**src/rtl/lfsr_pkg.sv**
```systemverilog
// Shared constants for the LFSR generator: mode encodings, reference tap masks
// for common widths, and the XOR-reduce helper used by the Fibonacci feedback.
package lfsr_pkg;

    localparam logic MODE_FIB = 1'b0;
    localparam logic MODE_GAL = 1'b1;

    // Each width's Fibonacci and Galois masks describe the same primitive polynomial,
    // except width 8, which keeps the two historical board defaults.
    localparam logic [3:0]  FTAPS_4  = 4'hC;
    localparam logic [3:0]  GTAPS_4  = 4'h9;
    localparam logic [7:0]  FTAPS_8  = 8'hB8;
    localparam logic [7:0]  GTAPS_8  = 8'h1D;
    localparam logic [15:0] FTAPS_16 = 16'hB400;
    localparam logic [15:0] GTAPS_16 = 16'h6801;
    localparam logic [21:0] FTAPS_22 = 22'h300000;
    localparam logic [21:0] GTAPS_22 = 22'h200001;
    localparam logic [31:0] FTAPS_32 = 32'h80200003;
    localparam logic [31:0] GTAPS_32 = 32'h00400007;

    function automatic logic xor_reduce(input logic [31:0] v);
        return ^v;
    endfunction

endpackage

```
**src/rtl/lfsr_prescaler.sv**
```systemverilog
// Free-running enable-gated prescaler; its carry (all-ones while enabled) is the
// step strobe for the LFSR. CLR restarts the count from zero.
module lfsr_prescaler #(
    parameter int DIV_WIDTH = 22
) (
    input  logic CLK,
    input  logic RESET,
    input  logic EN,
    input  logic CLR,
    output logic TICK
);

    logic [DIV_WIDTH-1:0] cnt;

    always_ff @(posedge CLK or posedge RESET) begin
        if (RESET) begin
            cnt <= '0;
        end else if (CLR) begin
            cnt <= '0;
        end else if (EN) begin
            cnt <= cnt + DIV_WIDTH'(1);
        end
    end

    assign TICK = EN && (cnt == '1);

endmodule

```
**src/rtl/lfsr_gen.sv**
```systemverilog
// Parametrised Fibonacci/Galois LFSR with seed load, zero-lockup recovery and a
// prescaled step strobe. Optional period measurement under LFSR_PERIOD_CHK_EN.
module lfsr_gen
    import lfsr_pkg::*;
#(
    parameter int               WIDTH     = 8,
    parameter logic [WIDTH-1:0] FTAPS     = 8'hB8,
    parameter logic [WIDTH-1:0] GTAPS     = 8'h1D,
    parameter logic [WIDTH-1:0] SEED      = 8'h01,
    parameter int               DIV_WIDTH = 22
) (
    input  logic             CLK,
    input  logic             RESET,
    input  logic             EN,
    input  logic             MODE,
    input  logic             LOAD,
    input  logic [WIDTH-1:0] SEED_IN,
    output logic [WIDTH-1:0] Q,
    output logic             STEP,
    output logic             LOCKUP,
    output logic [WIDTH-1:0] PERIOD,
    output logic             PERIOD_VALID
);

    logic             tick;
    logic [WIDTH-1:0] shift_val;
    logic [WIDTH-1:0] next_q;
    logic [WIDTH-1:0] load_val;
    logic             zero_state;

    lfsr_prescaler #(.DIV_WIDTH(DIV_WIDTH)) u_prescaler (
        .CLK   (CLK),
        .RESET (RESET),
        .EN    (EN),
        .CLR   (LOAD),
        .TICK  (tick)
    );

    always_comb begin
        shift_val = '0;
        if (MODE == MODE_GAL) begin
            shift_val = {Q[WIDTH-2:0], 1'b0} ^ (Q[WIDTH-1] ? GTAPS : '0);
        end else begin
            shift_val = {Q[WIDTH-2:0], xor_reduce(32'(Q & FTAPS))};
        end
    end

    // A zero state can never advance, so it is replaced by SEED on the tick.
    assign zero_state = (Q == '0);
    assign next_q     = zero_state ? SEED : shift_val;
    assign load_val   = (SEED_IN == '0) ? SEED : SEED_IN;

    always_ff @(posedge CLK or posedge RESET) begin
        if (RESET) begin
            Q      <= SEED;
            STEP   <= 1'b0;
            LOCKUP <= 1'b0;
        end else begin
            STEP   <= 1'b0;
            LOCKUP <= 1'b0;
            if (LOAD) begin
                Q      <= load_val;
                LOCKUP <= (SEED_IN == '0);
            end else if (tick) begin
                Q      <= next_q;
                STEP   <= !zero_state;
                LOCKUP <= zero_state;
            end
        end
    end

`ifdef LFSR_PERIOD_CHK_EN
    logic [WIDTH-1:0] start_val;
    logic [WIDTH-1:0] step_cnt;

    always_ff @(posedge CLK or posedge RESET) begin
        if (RESET) begin
            start_val    <= SEED;
            step_cnt     <= '0;
            PERIOD       <= '0;
            PERIOD_VALID <= 1'b0;
        end else if (LOAD) begin
            start_val    <= load_val;
            step_cnt     <= '0;
            PERIOD_VALID <= 1'b0;
        end else if (tick) begin
            if (next_q == start_val) begin
                PERIOD       <= step_cnt + WIDTH'(1);
                PERIOD_VALID <= 1'b1;
                step_cnt     <= '0;
            end else begin
                step_cnt <= step_cnt + WIDTH'(1);
            end
        end
    end
`else
    assign PERIOD       = '0;
    assign PERIOD_VALID = 1'b0;
`endif

endmodule

```
**config.mk**
```make
export PLATFORM = asap7
export DESIGN_NAME = lfsr_gen
export DESIGN_NICKNAME = d
export VERILOG_FILES = /design/src/rtl/lfsr_pkg.sv /design/src/rtl/lfsr_prescaler.sv /design/src/rtl/lfsr_gen.sv
export SDC_FILE = /design/constraint.sdc
export NUM_CORES = 1
export LEC_CHECK = 0
export BUFFER_PORTS_ARGS = -buffer_cell BUFx4_ASAP7_75t_R
export CAP_MARGIN = 20
export CORE_UTILIZATION = 44
export CORNER = BC
export CTS_BUF_LIST = BUFx4_ASAP7_75t_R
export DETAILED_ROUTE_END_ITERATION = 6
export GPL_TIMING_DRIVEN = 1
export HOLD_SLACK_MARGIN = 8.0
export PLACE_DENSITY = 0.68
export SLEW_MARGIN = 20
export SYNTH_ARGS = -nofsm -noshare
export SYNTH_HDL_FRONTEND = slang
export SYNTH_SLANG_ARGS = --single-unit
```
**constraint.sdc**
```tcl
# times in ps, capacitances in fF
create_clock -name CLK -period 257 [get_ports CLK]
set_clock_uncertainty 5 [all_clocks]
set_input_delay 77.1 -clock CLK [delete_from_list [all_inputs] [get_ports CLK]]
set_output_delay 77.1 -clock CLK [all_outputs]
set_load 0.5 [all_outputs]
```
**asap7_excerpts/config.mk**
```make
# Some lines of asap7/config.mk
# The design's config.mk overrides what is set with ?=.
export DONT_USE_CELLS          = *x1p*_ASAP7* *xp*_ASAP7*
export DONT_USE_CELLS          += SDF* ICG*
export PLACE_DENSITY ?= 0.60
export MIN_ROUTING_LAYER       ?= M2
export MIN_CLK_ROUTING_LAYER   ?= M4
export MAX_ROUTING_LAYER       ?= M7
```
**asap7_excerpts/tech.lef**
```lef
# Some lines of asap7/lef/asap7_tech_1x_201209.lef
LAYER M2
  TYPE ROUTING ;
  DIRECTION HORIZONTAL ;
  WIDTH 0.018 ;
  PITCH 0.045 0.036 ;
END M2
LAYER M3
  TYPE ROUTING ;
  DIRECTION VERTICAL ;
  PITCH 0.036 ;
  WIDTH 0.018 ;
END M3
LAYER M4
  TYPE ROUTING ;
  DIRECTION HORIZONTAL ;
  PITCH 0.048 ;
  WIDTH 0.024 ;
END M4
LAYER M5
  TYPE ROUTING ;
  DIRECTION VERTICAL ;
  PITCH 0.048 ;
  WIDTH 0.024 ;
END M5
LAYER M6
  TYPE ROUTING ;
  DIRECTION HORIZONTAL ;
  PITCH 0.064 ;
  WIDTH 0.032 ;
END M6
LAYER M7
  TYPE ROUTING ;
  DIRECTION VERTICAL ;
  PITCH 0.064 ;
  WIDTH 0.032 ;
  TYPE ROUTING ;
  DIRECTION VERTICAL ;
END M7
# Some lines of asap7/lef/asap7sc7p5t_28_R_1x_220121a.lef
SITE asap7sc7p5t
  CLASS CORE ;
  SIZE 0.054 BY 0.270 ;
END asap7sc7p5t
```
**asap7_excerpts/setRC.tcl**
```tcl
# Some lines of asap7/setRC.tcl
# Resistance in kohm and capacitance in fF, per um of wire. Final timing uses extracted values instead.
set_layer_rc -layer M2 -resistance 4.62311E-02 -capacitance 1.84542E-01
set_layer_rc -layer M3 -resistance 3.63251E-02 -capacitance 1.53955E-01
set_layer_rc -layer M4 -resistance 2.03083E-02 -capacitance 1.89434E-01
set_layer_rc -layer M5 -resistance 1.93005E-02 -capacitance 1.71593E-01
set_layer_rc -layer M6 -resistance 1.18619E-02 -capacitance 1.76146E-01
set_layer_rc -layer M7 -resistance 1.25311E-02 -capacitance 1.47030E-01
set_wire_rc -signal -resistance 3.23151E-02 -capacitance 1.73323E-01
set_wire_rc -clock -resistance 5.13971E-02 -capacitance 1.44549E-01
```
**asap7_excerpts/cells.lib**
```liberty
/* Excerpt of the cell library that the flow read, with its values unchanged. It holds, for a
   selection of cell families, the type with the most instances after synthesis of the first run. It
   also covers part of the worst setup path after synthesis of the first run. Delay tables are given
   for some arcs of that path, cut to the rows and columns near its slews and loads. The other
   tables are samples, cut to their first index points. Units and nominal conditions, the same in
   each file, are given once. Everything else is left out. */
/* asap7/lib/NLDM/asap7sc7p5t_INVBUF_RVT_FF_nldm_220122.lib.gz */
library (asap7sc7p5t_INVBUF_RVT_FF_nldm_211120) {
  delay_model : table_lookup;
  capacitive_load_unit (1,ff);
  leakage_power_unit : "1pW";
  time_unit : "1ps";
  voltage_unit : "1V";
  nom_temperature : 0;
  nom_voltage : 0.77;
  operating_conditions (PVT_0P77V_0C) {
    process : 1;
    temperature : 0;
    voltage : 0.77;
  }
  lu_table_template (delay_template_7x7_x1) {
    variable_1 : input_net_transition;
    variable_2 : total_output_net_capacitance;
  }
  cell (BUFx2_ASAP7_75t_R) {
    area : 0.0729;
    leakage_power () {
      value : 86.9786;
    }
    pin (Y) {
      direction : output;
      function : "A";
      max_capacitance : 92.16;
    }
    pin (A) {
      direction : input;
      capacitance : 0.577042;
      rise_capacitance : 0.577042;
      fall_capacitance : 0.576706;
    }
  }
  cell (INVx1_ASAP7_75t_R) {
    area : 0.04374;
    leakage_power () {
      value : 32.6162;
    }
    pin (Y) {
      direction : output;
      function : "!A";
      max_capacitance : 46.08;
      timing () {
        related_pin : "A";
        timing_sense : negative_unate;
        timing_type : combinational;
        cell_fall (delay_template_7x7_x1) {
          index_1 ("5, 10");
          index_2 ("2.88, 5.76");
          values ( \
            "9.72935, 16.3992", \
            "11.3697, 17.9746" \
          );
        }
      }
    }
    pin (A) {
      direction : input;
      capacitance : 0.683716;
      rise_capacitance : 0.683678;
      fall_capacitance : 0.683716;
    }
  }
}
/* asap7/lib/NLDM/asap7sc7p5t_OA_RVT_FF_nldm_211120.lib.gz */
library (asap7sc7p5t_OA_RVT_FF_nldm_211120) {
  power_lut_template (power_template_7x7_x1) {
    variable_1 : input_transition_time;
    variable_2 : total_output_net_capacitance;
  }
  cell (OAI21x1_ASAP7_75t_R) {
    area : 0.11664;
    leakage_power () {
      value : 91.5746;
    }
    pin (Y) {
      direction : output;
      function : "(!A1 * !A2) + (!B)";
      max_capacitance : 46.08;
      internal_power () {
        related_pin : "B";
        when : "(!A1 * A2)";
        rise_power (power_template_7x7_x1) {
          index_1 ("5, 10");
          index_2 ("0.72, 1.44, 2.88");
          values ( \
            "0.448331, 0.457, 0.469057", \
            "0.437945, 0.443176, 0.454229" \
          );
        }
      }
    }
    pin (A1) {
      direction : input;
      capacitance : 1.23921;
      rise_capacitance : 1.23921;
      fall_capacitance : 1.22492;
    }
    pin (A2) {
      direction : input;
      capacitance : 1.07892;
      rise_capacitance : 1.07761;
      fall_capacitance : 1.07892;
    }
    pin (B) {
      direction : input;
      capacitance : 1.37889;
      rise_capacitance : 1.37827;
      fall_capacitance : 1.37889;
    }
  }
}
/* asap7/lib/NLDM/asap7sc7p5t_SIMPLE_RVT_FF_nldm_211120.lib.gz */
library (asap7sc7p5t_SIMPLE_RVT_FF_nldm_250407) {
  lu_table_template (delay_template_7x7) {
    variable_1 : input_net_transition;
    variable_2 : total_output_net_capacitance;
  }
  cell (AND2x4_ASAP7_75t_R) {
    area : 0.1458;
    pin (Y) {
      direction : output;
      function : "(A * B)";
      max_capacitance : 184.32;
      timing () {
        related_pin : "B";
        timing_sense : positive_unate;
        timing_type : combinational;
        cell_rise (delay_template_7x7) {
          index_1 ("5, 10");
          index_2 ("2.88, 5.76, 11.52");
          values ( \
            "14.0492, 16.5452, 20.8609", \
            "15.5063, 17.9984, 22.314" \
          );
        }
      }
    }
    pin (A) {
      direction : input;
      capacitance : 1.12829;
      rise_capacitance : 1.12829;
      fall_capacitance : 1.10568;
    }
    pin (B) {
      direction : input;
      capacitance : 1.0873;
      rise_capacitance : 1.08537;
      fall_capacitance : 1.0873;
    }
  }
  cell (OR4x1_ASAP7_75t_R) {
    area : 0.10206;
    pin (Y) {
      direction : output;
      function : "(A) + (B) + (C) + (D)";
      max_capacitance : 46.08;
      timing () {
        related_pin : "D";
        timing_sense : positive_unate;
        timing_type : combinational;
        cell_fall (delay_template_7x7) {
          index_1 ("20, 40, 80");
          index_2 ("1.44, 2.88");
          values ( \
            "30.6621, 35.3639", \
            "33.0999, 37.8695", \
            "36.5843, 41.473" \
          );
        }
      }
    }
    pin (A) {
      direction : input;
      capacitance : 0.65693;
      rise_capacitance : 0.65693;
      fall_capacitance : 0.65538;
    }
    pin (B) {
      direction : input;
      capacitance : 0.613645;
      rise_capacitance : 0.602144;
      fall_capacitance : 0.613645;
    }
    pin (C) {
      direction : input;
      capacitance : 0.612334;
      rise_capacitance : 0.599666;
      fall_capacitance : 0.612334;
    }
    pin (D) {
      direction : input;
      capacitance : 0.630443;
      rise_capacitance : 0.61667;
      fall_capacitance : 0.630443;
    }
  }
  cell (OR5x1_ASAP7_75t_R) {
    area : 0.11664;
    pin (Y) {
      direction : output;
      function : "(A) + (B) + (C) + (D) + (E)";
      max_capacitance : 46.08;
      timing () {
        related_pin : "D";
        timing_sense : positive_unate;
        timing_type : combinational;
        cell_fall (delay_template_7x7) {
          index_1 ("20, 40");
          index_2 ("1.44, 2.88, 5.76");
          values ( \
            "36.7786, 41.9195, 50.4247", \
            "39.5975, 44.7668, 53.2798" \
          );
        }
      }
    }
    pin (A) {
      direction : input;
      capacitance : 0.56734;
      rise_capacitance : 0.56734;
      fall_capacitance : 0.565436;
    }
    pin (B) {
      direction : input;
      capacitance : 0.522478;
      rise_capacitance : 0.511084;
      fall_capacitance : 0.522478;
    }
    pin (C) {
      direction : input;
      capacitance : 0.520474;
      rise_capacitance : 0.508527;
      fall_capacitance : 0.520474;
    }
    pin (D) {
      direction : input;
      capacitance : 0.52088;
      rise_capacitance : 0.508005;
      fall_capacitance : 0.52088;
    }
    pin (E) {
      direction : input;
      capacitance : 0.561649;
      rise_capacitance : 0.547954;
      fall_capacitance : 0.561649;
    }
  }
  cell (XOR2x2_ASAP7_75t_R) {
    area : 0.16038;
    pin (Y) {
      direction : output;
      function : "(A * !B) + (!A * B)";
      max_capacitance : 92.16;
      timing () {
        related_pin : "B";
        timing_sense : non_unate;
        timing_type : combinational;
        cell_rise (delay_template_7x7) {
          index_1 ("20, 40");
          index_2 ("1.44, 2.88, 5.76");
          values ( \
            "28.3523, 30.9757, 35.4471", \
            "32.7811, 35.3928, 39.8584" \
          );
        }
      }
    }
    pin (A) {
      direction : input;
      capacitance : 0.995826;
      rise_capacitance : 0.918719;
      fall_capacitance : 0.995826;
    }
    pin (B) {
      direction : input;
      capacitance : 1.08174;
      rise_capacitance : 1.08174;
      fall_capacitance : 1.0752;
    }
  }
}
/* asap7/lib/NLDM/asap7sc7p5t_SEQ_RVT_FF_nldm_220123.lib */
library (asap7sc7p5t_SEQ_RVT_FF_nldm_220123) {
  power_lut_template (passive_power_template_7x1) {
    variable_1 : input_transition_time;
  }
  cell (DFFASRHQNx1_ASAP7_75t_R) {
    area : 0.37908;
    leakage_power () {
      value : 190.671;
    }
    pin (QN) {
      direction : output;
      function : "IQN";
      max_capacitance : 46.08;
    }
    pin (CLK) {
      direction : input;
      capacitance : 0.503152;
      rise_capacitance : 0.503152;
      fall_capacitance : 0.502958;
      internal_power () {
        when : "(!D * !RESETN * !SETN * !QN)";
        rise_power (passive_power_template_7x1) {
          index_1 ("5, 10");
          values ( \
            "0.3345, 0.32966" \
          );
        }
      }
    }
    pin (D) {
      direction : input;
      capacitance : 0.623429;
      rise_capacitance : 0.623429;
      fall_capacitance : 0.620511;
    }
    pin (RESETN) {
      direction : input;
      capacitance : 0.802909;
      rise_capacitance : 0.802909;
      fall_capacitance : 0.800303;
    }
    pin (SETN) {
      direction : input;
      capacitance : 1.16446;
      rise_capacitance : 1.16211;
      fall_capacitance : 1.16446;
    }
    ff (IQN,IQNN) {
      clear : "!SETN";
      clocked_on : "CLK";
      next_state : "!D";
      preset : "!RESETN";
    }
  }
}
```
* The excerpt's cells in the synthesized netlist of the first run *
instances and area
  cell type         count  area of all instances (µm²)
  DFFASRHQNx1       32     12.131
  INVx1             17     0.744
  BUFx2             15     1.094
  OAI21x1           14     1.633
  OR4x1             7      0.714
  XOR2x2            6      0.962
  OR5x1             6      0.700
  AND2x4            1      0.146
  other types (21)  86     9.142
  all cells         184    27.265

* Worst setup path after synthesis of the first run, arc by arc *
No wires, ideal clock.

launch
  kind = in2reg
  input arrival = 77.1 ps

arcs
  cell type  pins  edge in and out  input transition (ps)  load capacitance (fF)  cell delay (ps)  arrival at the output (ps)
  INVx1      A->Y  rise->fall       0.0                    4.55                   12.0             89.1
  OR5x1      D->Y  fall->fall       23.2                   4.03                   45.8             134.9
  OR4x1      D->Y  fall->fall       28.4                   2.76                   36.0             170.9
  XOR2x2     B->Y  fall->rise       20.5                   1.09                   27.8             198.7
  AND2x4     B->Y  rise->rise       8.2                    0.62                   13.0             211.7

end of the path
  data arrival time = 211.7 ps
  required time = 237.5 ps
  slack = 25.7 ps

==> run metrics, run 1 <==
outcome completed; first-pass GRT wire length 797 µm; Final TNS setup 0 ps; synthesized area 27.3 µm²; ANT nets after route 0; share of layout cells above drive strength 1 29.5%; worst skew pair latency 40 ps; area leader, netlist DFFASRHQNx1; largest net degree at the start of global routing 22; max_slew headroom 63.9%; Worst Path Max Fanout 4; CTS tree built; first-pass iteration count of the detailed router 3; max_cap viols 0; Leakage Power 0.0150 µW; Seq pwr share 40.6%; Tmin final 228 ps; All-Layer GR Usage 6.42%; prevailing post-synth register cell DFFASRHQNx1; clock slew at reported path FFs 15 ps; Cell Int Power 229 µW; initial drt markers 33; hpwl dp 379 µm; sw power 107 µW; number of fill cells 337; Via Count 1889; M3 wire len 235 µm; hold path depth 1; Final Max Slew Viols 0; DR WL/cell 1.64 µm; RD Place Congestion 0.559; worst slew pin tran 115 ps; htree depth 2; async set or reset register ratio after synthesis 100%; chip width 9.87 µm; synthesized area per cell 0.148 µm²; die footprint 97.4 µm²; top layer in use M5; CTS Buf Count 5; Net count, final 256; Util after Layout 55.9%; GRT overflow 0; diode count 0; post-CTS setup buffer count 0; wl on M2 201 µm; drt drc 0; share of the synthesized area in the top cell type 44.5%; M4 wire length 32 µm; RSZ-0062 raised after global routing false; Routed WL 491 µm; final setup vio count 0; Longest Clk Path Bufs 2; Area growth, synth to finish 21.4%; drt via density 6.30; fin crit share 88.5%; Yosys cell types 29; Worst Path Class, Setup flip-flop to flip-flop; Critical Path RT 279 ps; FMAX 4390 MHz; pwr dens 10100 nW/µm²; clk sinks 32; final hold violation count 0; switching share of power 31.8%; worst min path class flip-flop to flip-flop; root buffer cell BUFx4; IO Pins 32; worst r2r path cells 5; # rows 28; Seq cells post-synth 32; sequential element share of the synthesized area 44.5%; top cells by area, synth DFFASRHQNx1, OAI21x1, XNOR2x2; core box area 59.2 µm²; Worst VDD drop 0.00305 V; Ys Warns 1; top-count cell post-synth DFFASRHQNx1; Die Height 9.87 µm; post-CTS sizing 0; Arr. time, crit path 250 ps; number of global-route vias before repair 1711; power share of the combinational group 21.2%; Cells after Synth 184; top cells by count, synth DFFASRHQNx1, INVx1, BUFx2; Initial Utilization 46.1%; I/O Buffers 22; element type at the critical path end flip-flop; Clock power frac 38.2%; Hold WS 42.8 ps; startpoint type of the worst setup path flip-flop; CTS Hold Bufs 0
[routing by layer]
layer | up-vias | GRT usage [%]
M7 | - | 0
M6 | 0 | 0
M5 | 0 | 2.89
M4 | 29 | 1.98
M3 | 110 | 11.8
M2 | 1046 | 15.0
M1 | 704 | -
[final timing paths]
check | endpoint | slack [ps] | start
hold reg to reg | Q[6]$_DFFE_PP0P_ | 43 | Q[6]$_DFFE_PP0P_
max in group asynchronous | Q[6]$_DFFE_PP0P_ | 127 | RESET
hold / removal | Q[6]$_DFFE_PP0P_ | 43 | Q[6]$_DFFE_PP0P_
setup / recovery | u_prescaler.cnt[10]$_DFFE_PP0P_ | 29 | u_prescaler.cnt[2]$_DFFE_PP0P_
setup reg to reg | u_prescaler.cnt[10]$_DFFE_PP0P_ | 29 | u_prescaler.cnt[2]$_DFFE_PP0P_
min in group asynchronous | STEP$_DFF_PP0_ | 62 | RESET
[through the flow]
stage	total power [µW]	instances	setup slack (ps)	area (µm²)
floorplan	189	223	25.7	29.0
global placement	210	292	15.8	32.3
detailed placement	210	292	13.6	32.3
CTS	337	300	30.7	33.1
global route	348	300	25.8	33.1
finish	335	300	29.4	33.1
[cells by family after synthesis]
logic type,synth area share [%]
AND/OR/NAND/NOR,26.4
flip-flops,44.5
buffers and inverters,6.74
AO/OA/AOI/OAI,13.3
XOR/XNOR,8.82
other,0.321
[power by group through the flow]
stage | clock network [µW] | logic, µW | registers (µW)
2_1_floorplan | 0 | 53.5 | 136
3_3_place_gp | 0 | 70.6 | 139
3_5_place_dp | 0 | 71.0 | 139
4_1_cts | 130 | 71.0 | 136
5_1_grt | 136 | 74.5 | 137
6_report | 128 | 71.0 | 136
[flip-flops by register name (all words and copies together) (netlist names)]
register,cells
LOCKUP,1
STEP,1
Q,8
u_prescaler.cnt,22
[cell usage in the layout, fill, tap and decap left out, types with 5 or more instances in the layout]
cell type | netlist | final
AND3x1 | 10 | 10
INVx1 | 17 | 17
XNOR2x2 | 9 | 9
OR4x1 | 7 | 7
OR3x1 | 11 | 11
BUFx4 | 0 | 29
OAI21x1 | 14 | 14
NOR2x1 | 7 | 7
TIELOx1 | 1 | 9
DFFASRHQNx1 | 32 | 32
AND2x2 | 9 | 9
NAND2x1 | 10 | 10
XOR2x2 | 6 | 6
BUFx3 | 0 | 5
TIEHIx1 | 1 | 32
OR5x1 | 6 | 6
[worst max-delay path, stage by stage (launching register included)]
cell	delay [ps]
DFFASRHQNx1	53
OR4x1	38
OR5x1	39
OR4x1	36
XOR2x2	29
AND2x4	13
[area by class of cell]
| class | count | area (µm²) | share of cell area, % |
|---|---|---|---|
| flip-flops and latches | 32 | 12.1 | 36.6 |
| inverters | 17 | 0.744 | 2.25 |
| clock inverters | 1 | 0.0583 | 0.176 |
| well taps | 56 | 1.63 | 4.93 |
| multi-input cells | 118 | 13.2 | 39.9 |
| tie cells | 41 | 1.79 | 5.42 |
| repair buffers | 28 | 2.83 | 8.54 |
| clock buffers | 7 | 0.714 | 2.16 |
(Power assumes the default switching activity.)
==> inputs of run 2 (changes only) <==
--- a/config.mk
+++ b/config.mk
@@ -5,15 +5,16 @@
 export SDC_FILE = /design/constraint.sdc
 export NUM_CORES = 1
 export LEC_CHECK = 0
-export BUFFER_PORTS_ARGS = -buffer_cell BUFx4_ASAP7_75t_R
 export CAP_MARGIN = 20
 export CORE_UTILIZATION = 44
 export CORNER = BC
 export CTS_BUF_LIST = BUFx4_ASAP7_75t_R
 export DETAILED_ROUTE_END_ITERATION = 6
+export DONT_BUFFER_PORTS = 1
+export GPL_ROUTABILITY_DRIVEN = 0
 export GPL_TIMING_DRIVEN = 1
 export HOLD_SLACK_MARGIN = 8.0
-export PLACE_DENSITY = 0.68
+export PLACE_DENSITY = 0.63
 export SLEW_MARGIN = 20
 export SYNTH_ARGS = -nofsm -noshare
 export SYNTH_HDL_FRONTEND = slang
==> run metrics, run 2 (synthesis results as in run 1) <==
outcome completed; power share of the combinational group 16.5% (-4.7 points); chip width 9.87 µm (unchanged); initial drt markers 22 (-33%); Routed WL 452 µm (-7.9%); Arr. time, crit path 249 ps (about the same); fin crit share 88.6% (about the same); diode count 0 (unchanged); Biggest register u_prescaler.cnt; DR WL/cell 1.65 µm (+0.79%); Leakage Power 0.0128 µW (-15%); FMAX 4390 MHz (about the same); largest net degree at the start of global routing 33 (+50%); Via Count 1746 (-7.6%); RSZ-0062 raised after global routing false; Seq pwr share 44.9% (+4.3 points); Clock power frac 38.7% (+0.5 points); hold path endpoint Q[1]$_DFFE_PP0P_; worst min path class input port to flip-flop; max_cap viols 0 (unchanged); first-pass GRT wire length 748 µm (-6.1%); Worst VDD drop 0.00216 V (-29%); Final Max Slew Viols 0 (unchanged); ANT nets after route 0 (unchanged); capture point of the worst reg-to-reg path u_prescaler.cnt[10]$_DFFE_PP0P_; post-CTS setup buffer count 0 (unchanged); worst skew pair latency 40 ps (about the same); CTS Hold Bufs 0 (unchanged); Initial Utilization 46.1% (unchanged); Tmin final 228 ps (+0.186 ps); All-Layer GR Usage 5.93% (-0.49 points); max FFs per register 22 (unchanged); drt drc 0 (unchanged); Hold Startpoint SEED_IN[1]; worst r2r path cells 5 (unchanged); clk sinks 32 (unchanged); element type at the critical path end flip-flop; hpwl dp 334 µm (-12%); sw power 98.0 µW (-8.1%); CTS Buf Count 5 (unchanged); first-pass iteration count of the detailed router 3 (unchanged); die footprint 97.4 µm² (unchanged); Worst Path Class, Setup flip-flop to flip-flop; pwr dens 9950 nW/µm² (-1.8%); Final TNS setup 0 ps (unchanged); I/O Buffers 0 (-100%); root buffer cell BUFx4; switching share of power 32.4% (+0.56 points); IO Pins 32 (unchanged); Cell Int Power 205 µW (-10%); startpoint type of the worst setup path flip-flop; htree depth 2 (unchanged); CTS tree built; Die Height 9.87 µm (unchanged); number of global-route vias before repair 1617 (-5.5%); Net count, final 231 (-9.8%); # rows 28 (unchanged); most frequent cells in the layout DFFASRHQNx1, TIEHIx1, INVx1; hold path depth 2 (+1); post-CTS sizing 0 (unchanged); Longest Clk Path Bufs 2 (unchanged); core box area 59.2 µm² (unchanged); worst r2r src u_prescaler.cnt[2]$_DFFE_PP0P_; Critical Path RT 279 ps (about the same); Final Power 303 µW (-9.7%); Top Registers u_prescaler.cnt (22), Q (8); share of layout cells above drive strength 1 21.1% (-8.4 points); final hold violation count 0 (unchanged); worst slew pin tran 74.3 ps (-41.1 ps); Worst Path Max Fanout 4 (unchanged); final setup vio count 0 (unchanged); max_slew headroom 76.8% (+13 points); GRT overflow 0 (unchanged); clock slew at reported path FFs 15 ps (about the same); drt via density 6.37 (+1.2%); Area growth, synth to finish 11.7%; r2r setup slk 29 ps (about the same)
==> run 2: cell types whose count changed in the layout (fill, tap and decap cells not counted) <==
cell,previous run,this run
BUFx6f,1,0
BUFx4,29,6
BUFx3,5,3
==> run 2: power groups by stage <==
stage | clock [µW] | sequential, µW | combinational [µW]
after floorplan | 0 | 136 | 53.5
after global placement | 0 | 139 | 49.8
after detailed placement | 0 | 139 | 50.1
after CTS | 120 | 136 | 50.0
after global routing | 126 | 136 | 53.3
final | 117 | 136 | 49.8
==> run 2: routing by layer <==
layer	vias up	GRT usage, %	routed length [µm]
M7	-	0	0
M3	90	10.3	196
M4	23	2.36	40
M1	653	-	-
M6	0	0	0
M5	0	3.06	27
M2	980	13.8	188
==> run 2: layout make-up <==
type	instances	area [µm²]
fill	325	28.8
multi-input combinational	118	13.2
sequential	32	12.1
tie	41	1.79
tap	56	1.63
inverter	17	0.744
clock buffer	6	0.612
timing repair buffer	3	0.262
clock inverter	1	0.0583
==> run 2: worst max-delay path by stage <==
stage                                         from                              end  slack (ps)  cells past startpoint
global route        u_prescaler.cnt[2]$_DFFE_PP0P_  u_prescaler.cnt[10]$_DFFE_PP0P_          27                      5
floorplan                                       EN  u_prescaler.cnt[10]$_DFFE_PP0P_          26                      5
finish              u_prescaler.cnt[2]$_DFFE_PP0P_  u_prescaler.cnt[10]$_DFFE_PP0P_          29                      5
detailed placement                              EN                 Q[4]$_DFFE_PP0P_          25                      5
global placement                                EN                 Q[4]$_DFFE_PP0P_          27                      5
CTS                 u_prescaler.cnt[2]$_DFFE_PP0P_  u_prescaler.cnt[10]$_DFFE_PP0P_          32                      5
==> run 2: stage by stage <==
| stage | hold slack, ps | area [µm²] | utilization [%] | instances | setup WS, ps |
|---|---|---|---|---|---|
| 6_report | 33.7 | 30.4 | 51.4 | 274 | 29.2 |
| 5_1_grt | 32.9 | 30.4 | 51.4 | 274 | 27.1 |
| 4_1_cts | 32.6 | 30.4 | 51.4 | 274 | 31.7 |
| 3_5_place_dp | 41.3 | 29.8 | 50.3 | 267 | 25.0 |
| 3_3_place_gp | 41.3 | 29.8 | 50.3 | 267 | 27.0 |
| 2_1_floorplan | 39.1 | 29.0 | - | 223 | 25.7 |
==> run 2: critical path, cell delays in order (launching register included) <==
cell	delay (ps)
DFFASRHQNx1	53
OR4x1	38
OR5x1	39
OR4x1	35
XOR2x2	28
AND2x4	13
==> inputs of run 3 (changes only) <==
--- a/config.mk
+++ b/config.mk
@@ -8,13 +8,13 @@
 export CAP_MARGIN = 20
 export CORE_UTILIZATION = 44
 export CORNER = BC
-export CTS_BUF_LIST = BUFx4_ASAP7_75t_R
+export CTS_BUF_LIST = BUFx8_ASAP7_75t_R BUFx16f_ASAP7_75t_R
 export DETAILED_ROUTE_END_ITERATION = 6
 export DONT_BUFFER_PORTS = 1
 export GPL_ROUTABILITY_DRIVEN = 0
 export GPL_TIMING_DRIVEN = 1
 export HOLD_SLACK_MARGIN = 8.0
-export PLACE_DENSITY = 0.63
+export PLACE_DENSITY = 0.65
 export SLEW_MARGIN = 20
 export SYNTH_ARGS = -nofsm -noshare
 export SYNTH_HDL_FRONTEND = slang
==> constraint.sdc (replaced) <==
# times in ps, capacitances in fF
create_clock -name CLK -period 180 [get_ports CLK]
set_clock_uncertainty 5 [all_clocks]
set_input_delay 54 -clock CLK [delete_from_list [all_inputs] [get_ports CLK]]
set_output_delay 54 -clock CLK [all_outputs]
set_load 0.5 [all_outputs]
==> run metrics, run 3 (synthesis results as in run 1) <==
outcome finished with violations; violated checks setup timing; Via Count 1893 (+8.4%); CTS Hold Bufs 0 (unchanged); clk sinks 32 (unchanged); core box area 59.2 µm² (unchanged); worst r2r path cells 5 (unchanged); max_cap viols 0 (unchanged); Leakage Power 0.0185 µW (+45%); CP dominant cell by count OR4x1; GRT overflow 0 (unchanged); fin crit share 112% (+24 points); Arr. time, crit path 220 ps (-30 ps); clock slew at reported path FFs 11 ps (-4 ps); Routed WL 489 µm (+8.2%); most common cell after layout, fill and taps aside BUFx3; diode count 0 (unchanged); chip width 9.87 µm (unchanged); worst slew pin tran 63.1 ps (-11.2 ps); root buffer cell BUFx8; Top Registers u_prescaler.cnt (22), Q (8); initial drt markers 30 (+36%); Area growth, synth to finish 26.3%; Die Height 9.87 µm (unchanged); startpoint type of the worst setup path flip-flop; post-route setup slack -22.5 ps (-51.7 ps); hpwl dp 380 µm (+14%); FMAX 4940 MHz (+12%); Util after Layout 58.2% (+6.7 points); share of layout cells above drive strength 1 34.0% (+13 points); pwr dens 15200 nW/µm² (+53%); die footprint 97.4 µm² (unchanged); CTS Buf Count 5 (unchanged); final setup vio count 23 (+23); element type at the critical path end flip-flop; max FFs per register 22 (unchanged); max_slew headroom 80.3% (+3.5 points); final hold violation count 0 (unchanged); htree depth 2 (unchanged); Biggest register u_prescaler.cnt; largest net degree at the start of global routing 20 (-39%); drt drc 0 (unchanged); Worst Path Max Fanout 4 (unchanged); Worst VDD drop 0.00464 V (+110%); Critical Path RT 197 ps (-81 ps); first-pass GRT wire length 795 µm (+6.3%); Longest Clk Path Bufs 2 (unchanged); Slowest-stage cell, CP DFFASRHQNx1; Final TNS setup -279 ps (-279 ps); # rows 28 (unchanged); CTS tree built; DR WL/cell 1.57 µm (-5.0%); I/O Buffers 0 (unchanged); Net count, final 268 (+16%); CP Cell Sequence OR4x1, OR5x1, OR4x1, XOR2x2, AND2x4; worst r2r src u_prescaler.cnt[4]$_DFFE_PP0P_; most frequent cells in the layout BUFx3, DFFASRHQNx1, TIEHIx1; Initial Utilization 46.1% (unchanged); Max stage delay on crit path 43 ps (-11 ps); first-pass iteration count of the detailed router 2 (-1); drt via density 6.07 (-4.8%); All-Layer GR Usage 6.41% (+0.48 points); Tmin final 202 ps (-25.3 ps); Worst Path Class, Setup flip-flop to flip-flop; worst skew pair latency 35 ps (-5 ps); r2r setup slk -22 ps (-52 ps); capture point of the worst reg-to-reg path u_prescaler.cnt[10]$_DFFE_PP0P_; Final Max Slew Viols 0 (unchanged); worst min path class input port to async pin; Setup WS pre-CTS -20.3 ps (-45.3 ps); ANT nets after route 0 (unchanged); number of global-route vias before repair 1775 (+9.8%); RSZ-0062 raised after global routing true; IO Pins 32 (unchanged)
[run 3: cell count changes in the layout (fill, tap and decap cells not counted), sizes merged]
cell / before / now
INV: 18 / 19
BUF: 9 / 46
[run 3: how the worst max path moves through the flow]
stage / endpoint / start / cells after the start / slack, ps
final: u_prescaler.cnt[10]$_DFFE_PP0P_ / u_prescaler.cnt[4]$_DFFE_PP0P_ / 5 / -22
after global routing: u_prescaler.cnt[10]$_DFFE_PP0P_ / u_prescaler.cnt[4]$_DFFE_PP0P_ / 5 / -27
after CTS: u_prescaler.cnt[10]$_DFFE_PP0P_ / u_prescaler.cnt[4]$_DFFE_PP0P_ / 5 / -22
after detailed placement: u_prescaler.cnt[10]$_DFFE_PP0P_ / u_prescaler.cnt[4]$_DFFE_PP0P_ / 5 / -20
after global placement: Q[0]$_DFFE_PP1P_ / u_prescaler.cnt[4]$_DFFE_PP0P_ / 6 / -19
after floorplan: u_prescaler.cnt[10]$_DFFE_PP0P_ / u_prescaler.cnt[2]$_DFFE_PP0P_ / 5 / -37
[run 3: report_power, final]
group / internal, µW / switching (µW)
combinational: 41.4 / 45.9
clock: 153 / 95.1
sequential: 179 / 10.5
total: 373 / 151
[run 3: what timing repair did]
item / 4_1_cts / 5_1_grt
gates resized for setup: 3 / 1
pin swaps: 18 / 10
gates cloned: 0 / 0
setup buffers: 1 / 2
endpoints found under the setup margin: 22 / 26
[run 3: area by class of cell]
| class | count | area [µm²] |
|---|---|---|
| inverters | 17 | 0.758 |
| multi-input cells | 118 | 13.4 |
| clock inverters | 2 | 0.0875 |
| flip-flops and latches | 32 | 12.1 |
| repair buffers | 40 | 3.62 |
| well taps | 56 | 1.63 |
| tie cells | 41 | 1.79 |
| clock buffers | 6 | 1.05 |
| fillers | 344 | 24.8 |
[run 3: per-layer routing]
metal	global-route usage (%)	wire length (µm)	part of all wire, %	up-vias
M1	-	-	-	728
M2	14.2	189	39	1024
M3	12.1	229	47	116
M4	2.44	41	8.4	25
M5	2.80	28	5.7	0
M6	0	0	0	0
M7	0	0	0	-
[run 3: per-stage QoR]
step	total power [µW]	area [µm²]	instances	hold slack, ps
detailed placement	279	32.8	301	41.5
global placement	279	32.8	301	40.5
global route	539	34.4	312	14.5
finish	525	34.4	312	14.1
CTS	526	34.2	310	15.0
floorplan	271	29.0	223	38.0
[run 3: critical path: cells and delay by family, from the launching register on]
family / cells / cell delay, ps
xor+xnor: 1 / 27
flops: 1 / 43
simple gates: 4 / 113
